File: config.mk
export PLATFORM = ihp-sg13g2
export DESIGN_NAME = regfile_writer
export DESIGN_NICKNAME = d
export VERILOG_FILES = /design/src/rtl/regfile_pkg.sv /design/src/rtl/wb_fifo.sv /design/src/rtl/regfile_writer.sv
export SDC_FILE = /design/constraint.sdc
export NUM_CORES = 1
export LEC_CHECK = 0
export ABC_AREA = 0
export CAP_MARGIN = 20
export CORE_MARGIN = 30
export CORE_UTILIZATION = 36
export CTS_CLUSTER_DIAMETER = 50
export CTS_CLUSTER_SIZE = 4
export DETAILED_ROUTE_END_ITERATION = 8
export DONT_BUFFER_PORTS = 1
export GPL_TIMING_DRIVEN = 0
export SKIP_LAST_GASP = 1
export SYNTH_ARGS = -nofsm -noshare
export SYNTH_HDL_FRONTEND = slang
export SYNTH_SLANG_ARGS = --single-unit
File: constraint.sdc
create_clock -name clk -period 1.9 [get_ports clk]
set_input_delay 0.285 -clock clk [delete_from_list [all_inputs] [get_ports clk]]
set_output_delay 0.285 -clock clk [all_outputs]
set_load 0.02 [all_outputs]
File: src/rtl/regfile_pkg.sv
// Shared types and constants for the integer register-file write front end.
package regfile_pkg;

    localparam int unsigned XLEN   = 64;
    localparam int unsigned REG_AW = 5;

    localparam logic [REG_AW-1:0] REG_ZERO = 5'd0;

    typedef struct packed {
        logic [REG_AW-1:0] rd;
        logic [XLEN-1:0]   data;
    } wb_entry_t;

    // Which source received the most recent write-port grant.
    typedef enum logic {
        SrcAlu = 1'b0,
        SrcMem = 1'b1
    } wb_src_e;

endpackage

File: src/rtl/wb_fifo.sv
// Synchronous FIFO for load results; exposes per-entry rd/valid for hazard checks.
module wb_fifo
    import regfile_pkg::*;
#(
    parameter int unsigned DW    = 64,
    parameter int unsigned AW    = 5,
    parameter int unsigned DEPTH = 4
) (
    input  logic                       clk,
    input  logic                       rst_n,
    input  logic                       i_push,
    input  logic [AW-1:0]              i_push_rd,
    input  logic [DW-1:0]              i_push_data,
    input  logic                       i_pop,
    output logic [AW-1:0]              o_head_rd,
    output logic [DW-1:0]              o_head_data,
    output logic                       o_full,
    output logic                       o_empty,
    output logic [DEPTH-1:0][AW-1:0]   o_rd_vec,
    output logic [DEPTH-1:0]           o_vld_vec
);

    localparam int unsigned IW = $clog2(DEPTH);
    localparam int unsigned PW = IW + 1;

    logic [PW-1:0]             r_wptr;
    logic [PW-1:0]             r_rptr;
    logic [DEPTH-1:0][AW-1:0]  r_rd;
    logic [DEPTH-1:0][DW-1:0]  r_data;
    logic [DEPTH-1:0]          r_vld;
    logic [DEPTH-1:0]          w_vld_nxt;
    logic                      w_wr;
    logic                      w_rd;

    // Extra pointer MSB distinguishes full from empty when the indices match.
    assign o_full  = (r_wptr[IW] != r_rptr[IW]) && (r_wptr[IW-1:0] == r_rptr[IW-1:0]);
    assign o_empty = (r_wptr == r_rptr);

    assign w_wr = i_push && !o_full;
    assign w_rd = i_pop && !o_empty;

    assign o_head_rd   = r_rd[r_rptr[IW-1:0]];
    assign o_head_data = r_data[r_rptr[IW-1:0]];
    assign o_rd_vec    = r_rd;
    assign o_vld_vec   = r_vld;

    always_comb begin
        w_vld_nxt = r_vld;
        if (w_wr) begin
            w_vld_nxt[r_wptr[IW-1:0]] = 1'b1;
        end
        if (w_rd) begin
            w_vld_nxt[r_rptr[IW-1:0]] = 1'b0;
        end
    end

    always_ff @(posedge clk or negedge rst_n) begin
        if (!rst_n) begin
            r_wptr <= '0;
            r_rptr <= '0;
            r_vld  <= '0;
        end else begin
            r_vld <= w_vld_nxt;
            if (w_wr) begin
                r_wptr <= r_wptr + PW'(1);
            end
            if (w_rd) begin
                r_rptr <= r_rptr + PW'(1);
            end
        end
    end

    // Storage needs no reset: r_vld qualifies every read of it.
    always_ff @(posedge clk) begin
        if (w_wr) begin
            r_rd[r_wptr[IW-1:0]]   <= i_push_rd;
            r_data[r_wptr[IW-1:0]] <= i_push_data;
        end
    end

endmodule

File: src/rtl/regfile_writer.sv
// Write-side front end of the integer regfile: buffers ALU and load results, arbitrates
// them round-robin onto the single write port, and reports in-flight writes to decode.
module regfile_writer #(
    parameter int unsigned XLEN   = regfile_pkg::XLEN,
    parameter int unsigned AW     = regfile_pkg::REG_AW,
    parameter int unsigned MDEPTH = 4
) (
    input  logic            clk,
    input  logic            rst_n,
    input  logic            alu_valid,
    input  logic [AW-1:0]   alu_rd,
    input  logic [XLEN-1:0] alu_data,
    output logic            alu_ready,
    input  logic            mem_valid,
    input  logic [AW-1:0]   mem_rd,
    input  logic [XLEN-1:0] mem_data,
    output logic            mem_ready,
    output logic            we,
    output logic [AW-1:0]   wa,
    output logic [XLEN-1:0] wd,
    input  logic [AW-1:0]   hz_ra,
    output logic            hz_hit
);

    localparam logic [AW-1:0] RdZero = AW'(regfile_pkg::REG_ZERO);

    logic                       r_alu_vld;
    logic [AW-1:0]              r_alu_rd;
    logic [XLEN-1:0]            r_alu_data;
    logic                       w_alu_vld_nxt;
    regfile_pkg::wb_src_e       r_last;
    regfile_pkg::wb_src_e       w_last_nxt;
    logic                       r_we;
    logic [AW-1:0]              r_wa;
    logic [XLEN-1:0]            r_wd;
    logic                       w_we_nxt;
    logic [AW-1:0]              w_wa_nxt;
    logic [XLEN-1:0]            w_wd_nxt;

    logic                       w_alu_push;
    logic                       w_mem_push;
    logic                       w_gnt_alu;
    logic                       w_gnt_mem;
    logic                       w_mem_full;
    logic                       w_mem_empty;
    logic [AW-1:0]              w_mem_head_rd;
    logic [XLEN-1:0]            w_mem_head_data;
    logic [MDEPTH-1:0][AW-1:0]  w_fifo_rd;
    logic [MDEPTH-1:0]          w_fifo_vld;
    logic                       w_fifo_hit;

    // Writes to x0 are acknowledged but never buffered.
    assign w_alu_push = alu_valid && alu_ready && (alu_rd != RdZero);
    assign w_mem_push = mem_valid && mem_ready && (mem_rd != RdZero);

    assign alu_ready = !r_alu_vld || w_gnt_alu;
    assign mem_ready = !w_mem_full;

    wb_fifo #(
        .DW    (XLEN),
        .AW    (AW),
        .DEPTH (MDEPTH)
    ) u_wb_fifo (
        .clk         (clk),
        .rst_n       (rst_n),
        .i_push      (w_mem_push),
        .i_push_rd   (mem_rd),
        .i_push_data (mem_data),
        .i_pop       (w_gnt_mem),
        .o_head_rd   (w_mem_head_rd),
        .o_head_data (w_mem_head_data),
        .o_full      (w_mem_full),
        .o_empty     (w_mem_empty),
        .o_rd_vec    (w_fifo_rd),
        .o_vld_vec   (w_fifo_vld)
    );

    // Round-robin: on contention the source that did not win last time is granted.
    always_comb begin
        w_gnt_alu  = 1'b0;
        w_gnt_mem  = 1'b0;
        w_last_nxt = r_last;
        if (r_alu_vld && (w_mem_empty || r_last == regfile_pkg::SrcMem)) begin
            w_gnt_alu  = 1'b1;
            w_last_nxt = regfile_pkg::SrcAlu;
        end else if (!w_mem_empty) begin
            w_gnt_mem  = 1'b1;
            w_last_nxt = regfile_pkg::SrcMem;
        end
    end

    always_comb begin
        w_alu_vld_nxt = r_alu_vld;
        if (w_gnt_alu) begin
            w_alu_vld_nxt = 1'b0;
        end
        if (w_alu_push) begin
            w_alu_vld_nxt = 1'b1;
        end
    end

    always_comb begin
        w_we_nxt = w_gnt_alu || w_gnt_mem;
        w_wa_nxt = r_wa;
        w_wd_nxt = r_wd;
        if (w_gnt_alu) begin
            w_wa_nxt = r_alu_rd;
            w_wd_nxt = r_alu_data;
        end else if (w_gnt_mem) begin
            w_wa_nxt = w_mem_head_rd;
            w_wd_nxt = w_mem_head_data;
        end
    end

    always_ff @(posedge clk or negedge rst_n) begin
        if (!rst_n) begin
            r_alu_vld  <= 1'b0;
            r_alu_rd   <= '0;
            r_alu_data <= '0;
            r_last     <= regfile_pkg::SrcAlu;
            r_we       <= 1'b0;
            r_wa       <= '0;
            r_wd       <= '0;
        end else begin
            r_alu_vld <= w_alu_vld_nxt;
            r_last    <= w_last_nxt;
            r_we      <= w_we_nxt;
            r_wa      <= w_wa_nxt;
            r_wd      <= w_wd_nxt;
            if (w_alu_push) begin
                r_alu_rd   <= alu_rd;
                r_alu_data <= alu_data;
            end
        end
    end

    assign we = r_we;
    assign wa = r_wa;
    assign wd = r_wd;

    always_comb begin
        w_fifo_hit = 1'b0;
        for (int unsigned i = 0; i < MDEPTH; i++) begin
            if (w_fifo_vld[i] && (w_fifo_rd[i] == hz_ra)) begin
                w_fifo_hit = 1'b1;
            end
        end
    end

    // The regfile has no write-to-read bypass, so the output register is still pending.
    assign hz_hit = (hz_ra != RdZero) &&
                    ((r_alu_vld && (r_alu_rd == hz_ra)) || w_fifo_hit || (r_we && (r_wa == hz_ra)));

endmodule
==> results.ini, run 1 <==
[synth]
syn_area_um2 = 35000
synth-main-ff-cell = dfrbpq_1
synthMuxAreaShare_pct = 27.5
ys_ff_latch = 427
synth_comb_area_leader = multiplexers
ys_seq_area_share_pct = 59.8
synth-simple-area-share_pct = 3.64
synth.largest_area_cell = dfrbpq_1
ys_warn_count = 1
synth_cells = 1327
synthTopCellsByArea = dfrbpq_1, mux2_1, mux4_1, a22oi_1, nand2_1
synth.distinct_cells = 25
synth-compound-area-share_pct = 3.13
syn_area_per_cell_um2 = 26.4
synth_xor_area_share_pct = 1.62
synth_top_area_share_pct = 59.8

[clocking]
cts.sink_count = 427
clk_latency_ns = 0.36
cts_root_buf = buf_16
cts_tree = built
cts_buffers = 128
clk_path_buf_depth = 3
htreeDepth = 4
cts.clk_slew.worst_paths_ns = 0.02

[route]
drt-initial-drc-count = 498
drc_errors = 0
vias = 12500
vias_per_cell = 6.30
firstDrtPassIters = 4
detail-route-antenna-nets = 0
wl_per_cell_um = 43.7
drt-total-wl_mm = 86.9

[flow_run]
max_cap_viol_count = 0

[critical_path]
r2r_slack_ns = 0.07
end_kind = register
cp-start-kind = input port
r2r_start = u_wb_fifo.r_rptr[0]
crit_fanout = 8
r2r_cells = 15
path_class = input port to register
arrival_ns = 2.09
required_ns = 2.13
reg2reg_to = wd[44]

[sta]
rsz0062_at_grt = true
period_share_pct = 97.8
hold_viol = 0
finClkSkew_ns = 0.0296
slew-limit-headroom_pct = 72.9
finalCriticalPeriod_ns = 1.86
drv_fanout = 2
setup_viol = 0
max_freq_mhz = 538
slew_violations = 0
tightest_slew_ns = 0.681

[final_layout]
antenna_cells = 0
final_core_util_pct = 48.2
syn_to_final_growth_pct = 32.8
fin_cells = 1987
final_area_um2 = 46500
nets = 2122
drive_gt1_share_pct = 13.8
nFillCells = 5115

[floorplanning]
dieArea_um2 = 138000
die_w_um = 372
initial_utilization_pct = 36.3
tap_cells = 0
row_count = 82
core_area_um2 = 96600
fp.dieH_um = 372
ios = 220

[placed_design]
place_hpwl_mm = 64.2
gp_congestion = 0.530
port_buffers = 0
place_area_um2 = 37600
dp.cells = 1686

[power_and_ir_drop]
power_leakage_nw = 3570
powerDensity_nw_per_um2 = 1020
finalPower_mw = 47.2
irDropWorstVdd_uv = 11900

[status]
violations = fanout limit
outcome = complete, but fails checks

[grt]
grt_max_degree = 152
antenna_found_initial = 1
grt_usage_pct = 7.91
grt_pass1_vias = 13000
gr-total-overflow = 0
grt_pass1_wl_mm = 119

[hold_path]
hp-class = input port to async pin

==> cell usage in the layout, fill, tap and decap left out, drive strengths merged, types with 4 or more instances in the layout <==
| cell | netlist | routed |
|---|---|---|
| dfrbpq | 427 | 427 |
| mux2 | 385 | 385 |
| buf | 109 | 333 |
| tiehi | 1 | 276 |
| dlygate4sd3 | 0 | 148 |
| nand2 | 72 | 72 |
| a22oi | 70 | 70 |
| mux4 | 69 | 69 |
| inv | 38 | 51 |
| nand3 | 50 | 50 |
| a21oi | 33 | 33 |
| xor2 | 27 | 27 |
| xnor2 | 12 | 12 |
| nor2 | 11 | 11 |
| nor4 | 11 | 11 |
| o21ai | 4 | 4 |
==> worst max-delay path: stages <==
cell,delay [ns]
dlygate4sd3_1,0.39
buf_1,0.14
or4_1,0.13
o21ai_1,0.06
buf_1,0.12
nor4_1,0.15
buf_4,0.22
buf_1,0.10
buf_4,0.10
buf_2,0.19
mux2_1,0.21
==> registers in the layout, indices dropped and copies added, names as in the netlist <==
signal,count
u_wb_fifo.r_data,256
u_wb_fifo.o_vld_vec,4
r_alu_rd,5
u_wb_fifo.o_rd_vec,20
wa,5
u_wb_fifo.r_rptr,3
r_alu_vld,1
we,1
r_alu_data,64
r_last,1
wd,64
u_wb_fifo.r_wptr,3
==> worst max-delay path by stage <==
| stage | start | endpoint | slack, ns | depth (start not counted) |
|---|---|---|---|---|
| CTS | u_wb_fifo.r_rptr[0] | u_wb_fifo.r_data[40] | 0.0008 | 10 |
| finish | mem_rd[0] | u_wb_fifo.r_data[114] | 0.04 | 11 |
| global route | wa[1] | hz_hit | -0.08 | 5 |
| detailed placement | u_wb_fifo.r_rptr[0] | r_alu_data[58] | -0.96 | 14 |
| floorplan | u_wb_fifo.r_rptr[0] | r_alu_rd[0] | 0.55 | 11 |
| global placement | u_wb_fifo.r_rptr[1] | wd[33] | 0.17 | 6 |
==> what timing repair did <==
action,4_1_cts,5_1_grt
resized for setup,56,49
setup buffers,2,9
gates cloned,0,0
hold endpoints to repair,17,321
pin swaps,1,4
setup endpoints to repair,424,288
hold buffers,13,135
==> layer usage <==
metal | routed length [um] | up-vias | track usage [%] | share of wire [%]
Metal1 | - | 6306 | - | -
Metal4 | 1140 | 6 | 0.0182 | 1.3
Metal2 | 44400 | 6018 | 18.3 | 51
Metal3 | 41200 | 182 | 13.7 | 47
Metal5 | 145 | - | 0.0443 | 0.17
==> cells in the mapped netlist (all sizes together) (4+ instances only) <==
cell	count
nor4	11
nand3	50
dfrbpq	427
xnor2	12
a22oi	70
xor2	27
nor2	11
inv	38
mux4	69
a21oi	33
buf	109
nand2	72
o21ai	4
mux2	385
==> logic make-up (layout without fill, tap and decap cells) <==
family,count (synthesis),in the layout
muxes,454,454
DFF,427,427
and+or+nand+nor,152,152
buffers and inverters,147,532
AOI/OAI and AO/OA,107,107
xor gates and xnor gates,39,39
other,1,276
==> cell type report <==
| cell class | count | area [um^2] | share of cell area (%) |
|---|---|---|---|
| inverters | 38 | 207 | 0.445 |
| repair buffers | 243 | 3480 | 7.48 |
| plain buffers | 109 | 1380 | 2.96 |
| clock inverters | 13 | 78.0 | 0.168 |
| clock buffers | 129 | 5850 | 12.6 |
| multi-input cells | 752 | 12600 | 27.0 |
| flip-flops and latches | 427 | 20900 | 45.0 |
| tie cells | 276 | 2000 | 4.31 |
==> report_power, final <==
part           switching [mW]  total [mW]  internal, mW
logic                    5.60        12.9          7.25
clock network            3.67        13.5          9.83
registers                2.31        20.9          18.6
==> per-stage QoR <==
stage	setup slack (ns)	TNS [ns]	hold WS, ns
6_report	0.0420	0	0.0900
2_1_floorplan	0.546	0	0.281
3_3_place_gp	0.167	0	0.303
3_5_place_dp	-0.962	-162.88	0.307
5_1_grt	-0.0832	-0.832	0.0214
4_1_cts	0.000830	0	0.0000169
Power figures use the tool's default switching activity.
==> inputs of run 2 (changes only) <==
--- a/config.mk
+++ b/config.mk
@@ -14,6 +14,7 @@
 export DETAILED_ROUTE_END_ITERATION = 8
 export DONT_BUFFER_PORTS = 1
 export GPL_TIMING_DRIVEN = 0
+export RECOVER_POWER = 100
 export SKIP_LAST_GASP = 1
 export SYNTH_ARGS = -nofsm -noshare
 export SYNTH_HDL_FRONTEND = slang
==> results.ini, run 2 (synthesis results as in run 1) <==
[final_layout]
nFillCells = 5145  ; +0.59%
final_common_cell = dfrbpq_1
largest_register_ff_count = 256  ; unchanged
syn_to_final_growth_pct = 32.3
final_area_um2 = 46300  ; -0.41%
mostFrequentLayoutCells = dfrbpq_1, mux2_1, tiehi
nets = 2122  ; unchanged
antenna_cells = 0  ; unchanged
final_core_util_pct = 48.0  ; -0.20 points
drive_gt1_share_pct = 12.5  ; -1.4 points

[floorplanning]
ios = 220  ; unchanged
tap_cells = 0  ; unchanged
fp.dieH_um = 372  ; unchanged
row_count = 82  ; unchanged
core_area_um2 = 96600  ; unchanged
initial_utilization_pct = 36.3  ; unchanged
die_w_um = 372  ; unchanged
dieArea_um2 = 138000  ; unchanged

[sta]
hold_ws_ns = 0.0948  ; +0.00480 ns
hold_viol = 0  ; unchanged
fin_ws_ns = -0.00234  ; -0.0444 ns
slew-limit-headroom_pct = 72.3  ; -0.55 points
finClkSkew_ns = 0.0305  ; +0.000947 ns
finalCriticalPeriod_ns = 1.90  ; +0.0444 ns
rsz0062_at_grt = true
setup_viol = 1  ; +1
drv_fanout = 2  ; unchanged
period_share_pct = 100  ; +2.3 points
tightest_slew_ns = 0.694  ; +0.0138 ns
max_freq_mhz = 526  ; -2.3%
slew_violations = 0  ; unchanged

[power_and_ir_drop]
finalPower_mw = 47.1  ; -0.25%
powerDensity_nw_per_um2 = 1020  ; +0.16%
irDropWorstVdd_uv = 11900  ; +0.17%
power_leakage_nw = 3580  ; about the same

[grt]
gr-total-overflow = 0  ; unchanged
grt_pass1_vias = 13000  ; unchanged
grt_usage_pct = 7.91  ; unchanged
grt_pass1_wl_mm = 119  ; unchanged
grt_max_degree = 152  ; unchanged
antenna_found_initial = 1  ; unchanged

[clocking]
cts.sink_count = 427  ; unchanged
cts_tree = built
cts_buffers = 128  ; unchanged
clk_latency_ns = 0.36  ; about the same
cts.clk_slew.worst_paths_ns = 0.02  ; about the same
cts_root_buf = buf_16
htreeDepth = 4  ; unchanged
clk_path_buf_depth = 3  ; unchanged

[critical_path]
critPathTopFamily = buffers and inverters
end_kind = register
arrival_ns = 2.14  ; +0.05 ns
crit_fanout = 8  ; unchanged
r2r_slack_ns = 0.04  ; -0.03 ns
path_buf_inv = 6  ; -1
crit_top_cell = buf_1
r2r_cells = 10  ; -5
reg2reg_to = u_wb_fifo.r_data[126]
required_ns = 2.14  ; about the same
critical-path-max-stage-delay_ns = 0.39  ; about the same
startpoint = mem_rd[0]
slowest_stage = dlygate4sd3_1
r2r_start = u_wb_fifo.r_rptr[0]
crit_chain = dlygate4sd3_1 -> buf_1 -> or4_1 -> o21ai_1 -> buf_1 -> nor4_1 -> buf_4 -> buf_1 -> buf_1 -> mux2_1
cp-start-kind = input port
path_class = input port to register

[route]
wl_per_cell_um = 43.7  ; about the same
detail-route-antenna-nets = 0  ; unchanged
vias = 12500  ; -0.28%
drc_errors = 0  ; unchanged
vias_per_cell = 6.28  ; -0.28%
firstDrtPassIters = 4  ; unchanged
drt-total-wl_mm = 86.8  ; about the same
drt-initial-drc-count = 499  ; +0.20%

[placed_design]
place_hpwl_mm = 64.2  ; unchanged
gp_congestion = 0.530  ; unchanged
place_area_um2 = 37600  ; unchanged
port_buffers = 0  ; unchanged

[hold_path]
hp-class = input port to async pin

[status]
violations = fanout limit, setup timing
outcome = complete, but fails checks

[flow_run]
max_cap_viol_count = 0  ; unchanged

[run 2: changes by cell type in the layout (fill, tap and decap cells not counted)]
| cell | before | now |
|---|---|---|
| buf_4 | 54 | 28 |
| buf_2 | 55 | 54 |
| buf_1 | 69 | 96 |
[run 2: worst max-delay path by stage]
stage | slack, ns | cells past startpoint | endpoint
final | -0.002 | 10 | u_wb_fifo.r_data[126]
after global placement | 0.17 | 6 | wd[33]
after floorplan | 0.55 | 11 | r_alu_rd[0]
after global routing | -0.08 | 5 | hz_hit
after CTS | 0.0008 | 10 | u_wb_fifo.r_data[40]
after detailed placement | -0.96 | 14 | r_alu_data[58]
[run 2: metrics by stage]
| stage | instances | setup TNS [ns] | setup WS (ns) |
|---|---|---|---|
| final | 1987 | -0.00234 | -0.00234 |
| after global placement | 1602 | 0 | 0.167 |
| after CTS | 1843 | 0 | 0.000830 |
| after global routing | 1987 | -5.62 | -0.0832 |
| after floorplan | 1602 | 0 | 0.546 |
| after detailed placement | 1686 | -162.88 | -0.962 |
[run 2: worst register-to-register path, delay by kind of cell (launching register included)]
family / cells / stage delay, ns
mux: 1 / 0.22
simple gates: 2 / 0.28
flops: 1 / 0.18
xor+xnor: 1 / 0.13
buf+inv: 6 / 0.92
[run 2: area by class of cell]
cell class,count,area [um^2],area share [%]
Buffer,109,1190,2.58
Clock buffer,129,5850,12.6
Clock inverter,13,78.0,0.168
Inverter,38,207,0.447
Multi-Input combinational cell,752,12600,27.2
Sequential cell,427,20900,45.2
Tie cell,276,2000,4.33
Timing Repair Buffer,243,3470,7.50
[run 2: repair_timing]
action / CTS / global route
gates cloned: 0 / 0
hold buffers: 13 / 135
setup endpoints to repair: 424 / 288
setup buffers: 2 / 9
pin swaps: 1 / 4
hold endpoints to repair: 17 / 321
resized for setup: 56 / 49
[run 2: routing by layer]
layer | routed length [um] | global-route usage (%) | vias up
Metal1 | - | - | 6308
Metal2 | 44300 | 18.3 | 5985
Metal3 | 41200 | 13.7 | 178
Metal4 | 1160 | 0.0182 | 6
Metal5 | 86 | 0.0443 | -
[run 2: power by group]
group | total, mW | switching [mW] | internal (mW)
clock | 13.5 | 3.67 | 9.83
sequential | 20.9 | 2.31 | 18.6
combinational | 12.7 | 5.60 | 7.12
==> inputs of run 3 (changes only) <==
--- a/config.mk
+++ b/config.mk
@@ -8,12 +8,13 @@
 export ABC_AREA = 0
 export CAP_MARGIN = 20
 export CORE_MARGIN = 30
-export CORE_UTILIZATION = 36
+export CORE_UTILIZATION = 55
 export CTS_CLUSTER_DIAMETER = 50
 export CTS_CLUSTER_SIZE = 4
 export DETAILED_ROUTE_END_ITERATION = 8
 export DONT_BUFFER_PORTS = 1
 export GPL_TIMING_DRIVEN = 0
+export PLACE_DENSITY = 0.74
 export RECOVER_POWER = 100
 export SKIP_LAST_GASP = 1
 export SYNTH_ARGS = -nofsm -noshare
==> constraint.sdc (replaced) <==
create_clock -name clk -period 2 [get_ports clk]
set_input_delay 0.3 -clock clk [delete_from_list [all_inputs] [get_ports clk]]
set_output_delay 0.3 -clock clk [all_outputs]
set_load 0.02 [all_outputs]
==> results.ini, run 3 (synthesis results as in run 1) <==
[final_layout]
ff_latch_area_um2 = 20900  ; about the same
syn_to_final_growth_pct = 30.7
antenna_cells = 0  ; unchanged
final_area_um2 = 45700  ; -1.2%
drive_gt1_share_pct = 10.8  ; -1.7 points
nFillCells = 2303  ; -55%
nets = 2100  ; -1.0%
multi_input_area_um2 = 12600  ; about the same
mostFrequentLayoutCells = dfrbpq_1, mux2_1, tiehi
largest_register_ff_count = 256  ; unchanged
final_common_cell = dfrbpq_1

[status]
violations = fanout limit
outcome = complete, but fails checks

[clocking]
clk_path_buf_depth = 3  ; unchanged
cts_buffers = 125  ; -2.3%
clk_latency_ns = 0.42  ; +0.06 ns
cts.sink_count = 427  ; unchanged
cts.clk_slew.worst_paths_ns = 0.02  ; about the same
cts_root_buf = buf_8
cts_tree = built
htreeDepth = 4  ; unchanged

[critical_path]
end_kind = register
required_ns = 2.29  ; +0.15 ns
path_class = register to register
crit_fanout = 8  ; unchanged
crit_chain = buf_8 -> buf_8 -> xnor2_1 -> nand3_1 -> buf_4 -> buf_4 -> buf_2 -> buf_1 -> buf_2 -> mux2_1 -> a22oi_1 -> nand2_1
arrival_ns = 2.20  ; +0.06 ns
startpoint = u_wb_fifo.r_rptr[0]
slowest_stage = buf_2
r2r_start = u_wb_fifo.r_rptr[0]
critical-path-max-stage-delay_ns = 0.23  ; -0.16 ns
cp-start-kind = register

[power_and_ir_drop]
finalPower_mw = 44.4  ; -5.7%
power_leakage_nw = 1540  ; -57%
irDropWorstVdd_uv = 19100  ; +60%
powerDensity_nw_per_um2 = 971  ; -4.5%

[sta]
tightest_slew_ns = 0.343  ; -0.352 ns
hold_ws_ns = 0.00845  ; -0.0864 ns
period_share_pct = 95.1
finalCriticalPeriod_ns = 1.90
rsz0062_at_grt = false
setup_viol = 0  ; -1
slew-limit-headroom_pct = 86.3  ; +14 points
fin_ws_ns = 0.0971  ; +0.0994 ns
finClkSkew_ns = 0.0114  ; -0.0192 ns
drv_fanout = 1  ; -1
slew_violations = 0  ; unchanged
max_freq_mhz = 526
hold_viol = 0  ; unchanged

[route]
drt-total-wl_mm = 83.0  ; -4.4%
wl_per_cell_um = 42.4  ; -3.0%
detail-route-antenna-nets = 0  ; unchanged
firstDrtPassIters = 4  ; unchanged
drt-initial-drc-count = 849  ; +70%
vias_per_cell = 6.58  ; +4.8%
vias = 12900  ; +3.3%
drc_errors = 0  ; unchanged

[placed_design]
port_buffers = 0  ; unchanged
place_ws_ns = -0.548  ; +0.414 ns
gp_congestion = 0.529  ; -0.11%
place_hpwl_mm = 59.6  ; -7.3%
place_area_um2 = 37600  ; unchanged

[floorplanning]
fp.dieH_um = 312  ; -16%
tap_cells = 0  ; unchanged
initial_utilization_pct = 55.7  ; +19 points
row_count = 66  ; -20%
core_area_um2 = 62900  ; -35%
die_w_um = 312  ; -16%
dieArea_um2 = 97500  ; -29%
ios = 220  ; unchanged

[grt]
grt_usage_pct = 11.0  ; +3.1 points
grt_pass1_vias = 13800  ; +5.8%
gr-total-overflow = 0  ; unchanged
antenna_found_initial = 0  ; -1
grt_pass1_wl_mm = 119  ; +0.66%
grt_max_degree = 152  ; unchanged

[flow_run]
max_cap_viol_count = 0  ; unchanged

[hold_path]
hp-class = input port to async pin

run 3: cell count changes in the layout (fill, tap and decap cells not counted), moves of 3 or more:
cell,change
inv_2,-3
inv_1,-6
dfrbpq_1,+4
buf_8,-13
buf_2,-15
buf_1,+18
dlygate4sd3_1,-9
dfrbpq_2,-4
run 3: what timing repair did:
item | in CTS | in global routing
setup buffers | 0 | 1
resized for setup | 20 | 18
hold endpoints to repair | 315 | 7
endpoints found under the setup margin | 349 | 291
hold buffers | 135 | 4
pin swaps | 0 | 2
run 3: path summary, 6_finish.rpt:
kind / endpoint / depth (start not counted) / slack [ns]
setup / recovery: wd[41] / 12 / 0.1
hold / removal: r_alu_data[36] / 0 / 0.008
setup reg to reg: wd[41] / 12 / 0.1
hold reg to reg: u_wb_fifo.r_rptr[2] / 1 / 0.30
max in group asynchronous: r_alu_data[18] / 0 / 1.78
min in group clk: r_alu_rd[4] / 2 / 0.02
run 3: stage by stage:
step	cells	utilization [%]	setup TNS, ns
global placement	1602	58.9	0
global route	1959	72.8	0
finish	1959	72.8	0
CTS	1954	72.7	0
floorplan	1602	-	0
detailed placement	1686	59.8	-67.89
run 3: where the power goes:
| group | switching, mW | total, mW | internal [mW] |
|---|---|---|---|
| Combinational | 5.35 | 11.9 | 6.53 |
| Clock | 3.40 | 12.7 | 9.28 |
| Sequential | 2.24 | 19.9 | 17.6 |
run 3: layer usage:
| metal | global-route usage (%) | routed length (um) |
|---|---|---|
| Metal3 | 17.0 | 35700 |
| Metal5 | 0 | 12 |
| Metal2 | 27.6 | 44200 |
| Metal4 | 0.440 | 3050 |
run 3: final cells by class:
cell class	count	area share (%)
Clock inverter	4	0.0516
Tie cell	276	4.38
Inverter	38	0.452
Multi-Input combinational cell	752	27.5
Timing Repair Buffer	224	6.51
Buffer	109	2.67
Sequential cell	427	45.7
Clock buffer	129	12.7
run 3: worst max-delay path, delay by kind of cell (launching register included):
family / cells / cell delay [ns]
flops: 1 / 0.18
xor+xnor: 1 / 0.12
buf+inv: 7 / 1.01
mux: 1 / 0.21
compound gates: 1 / 0.11
simple gates: 2 / 0.14
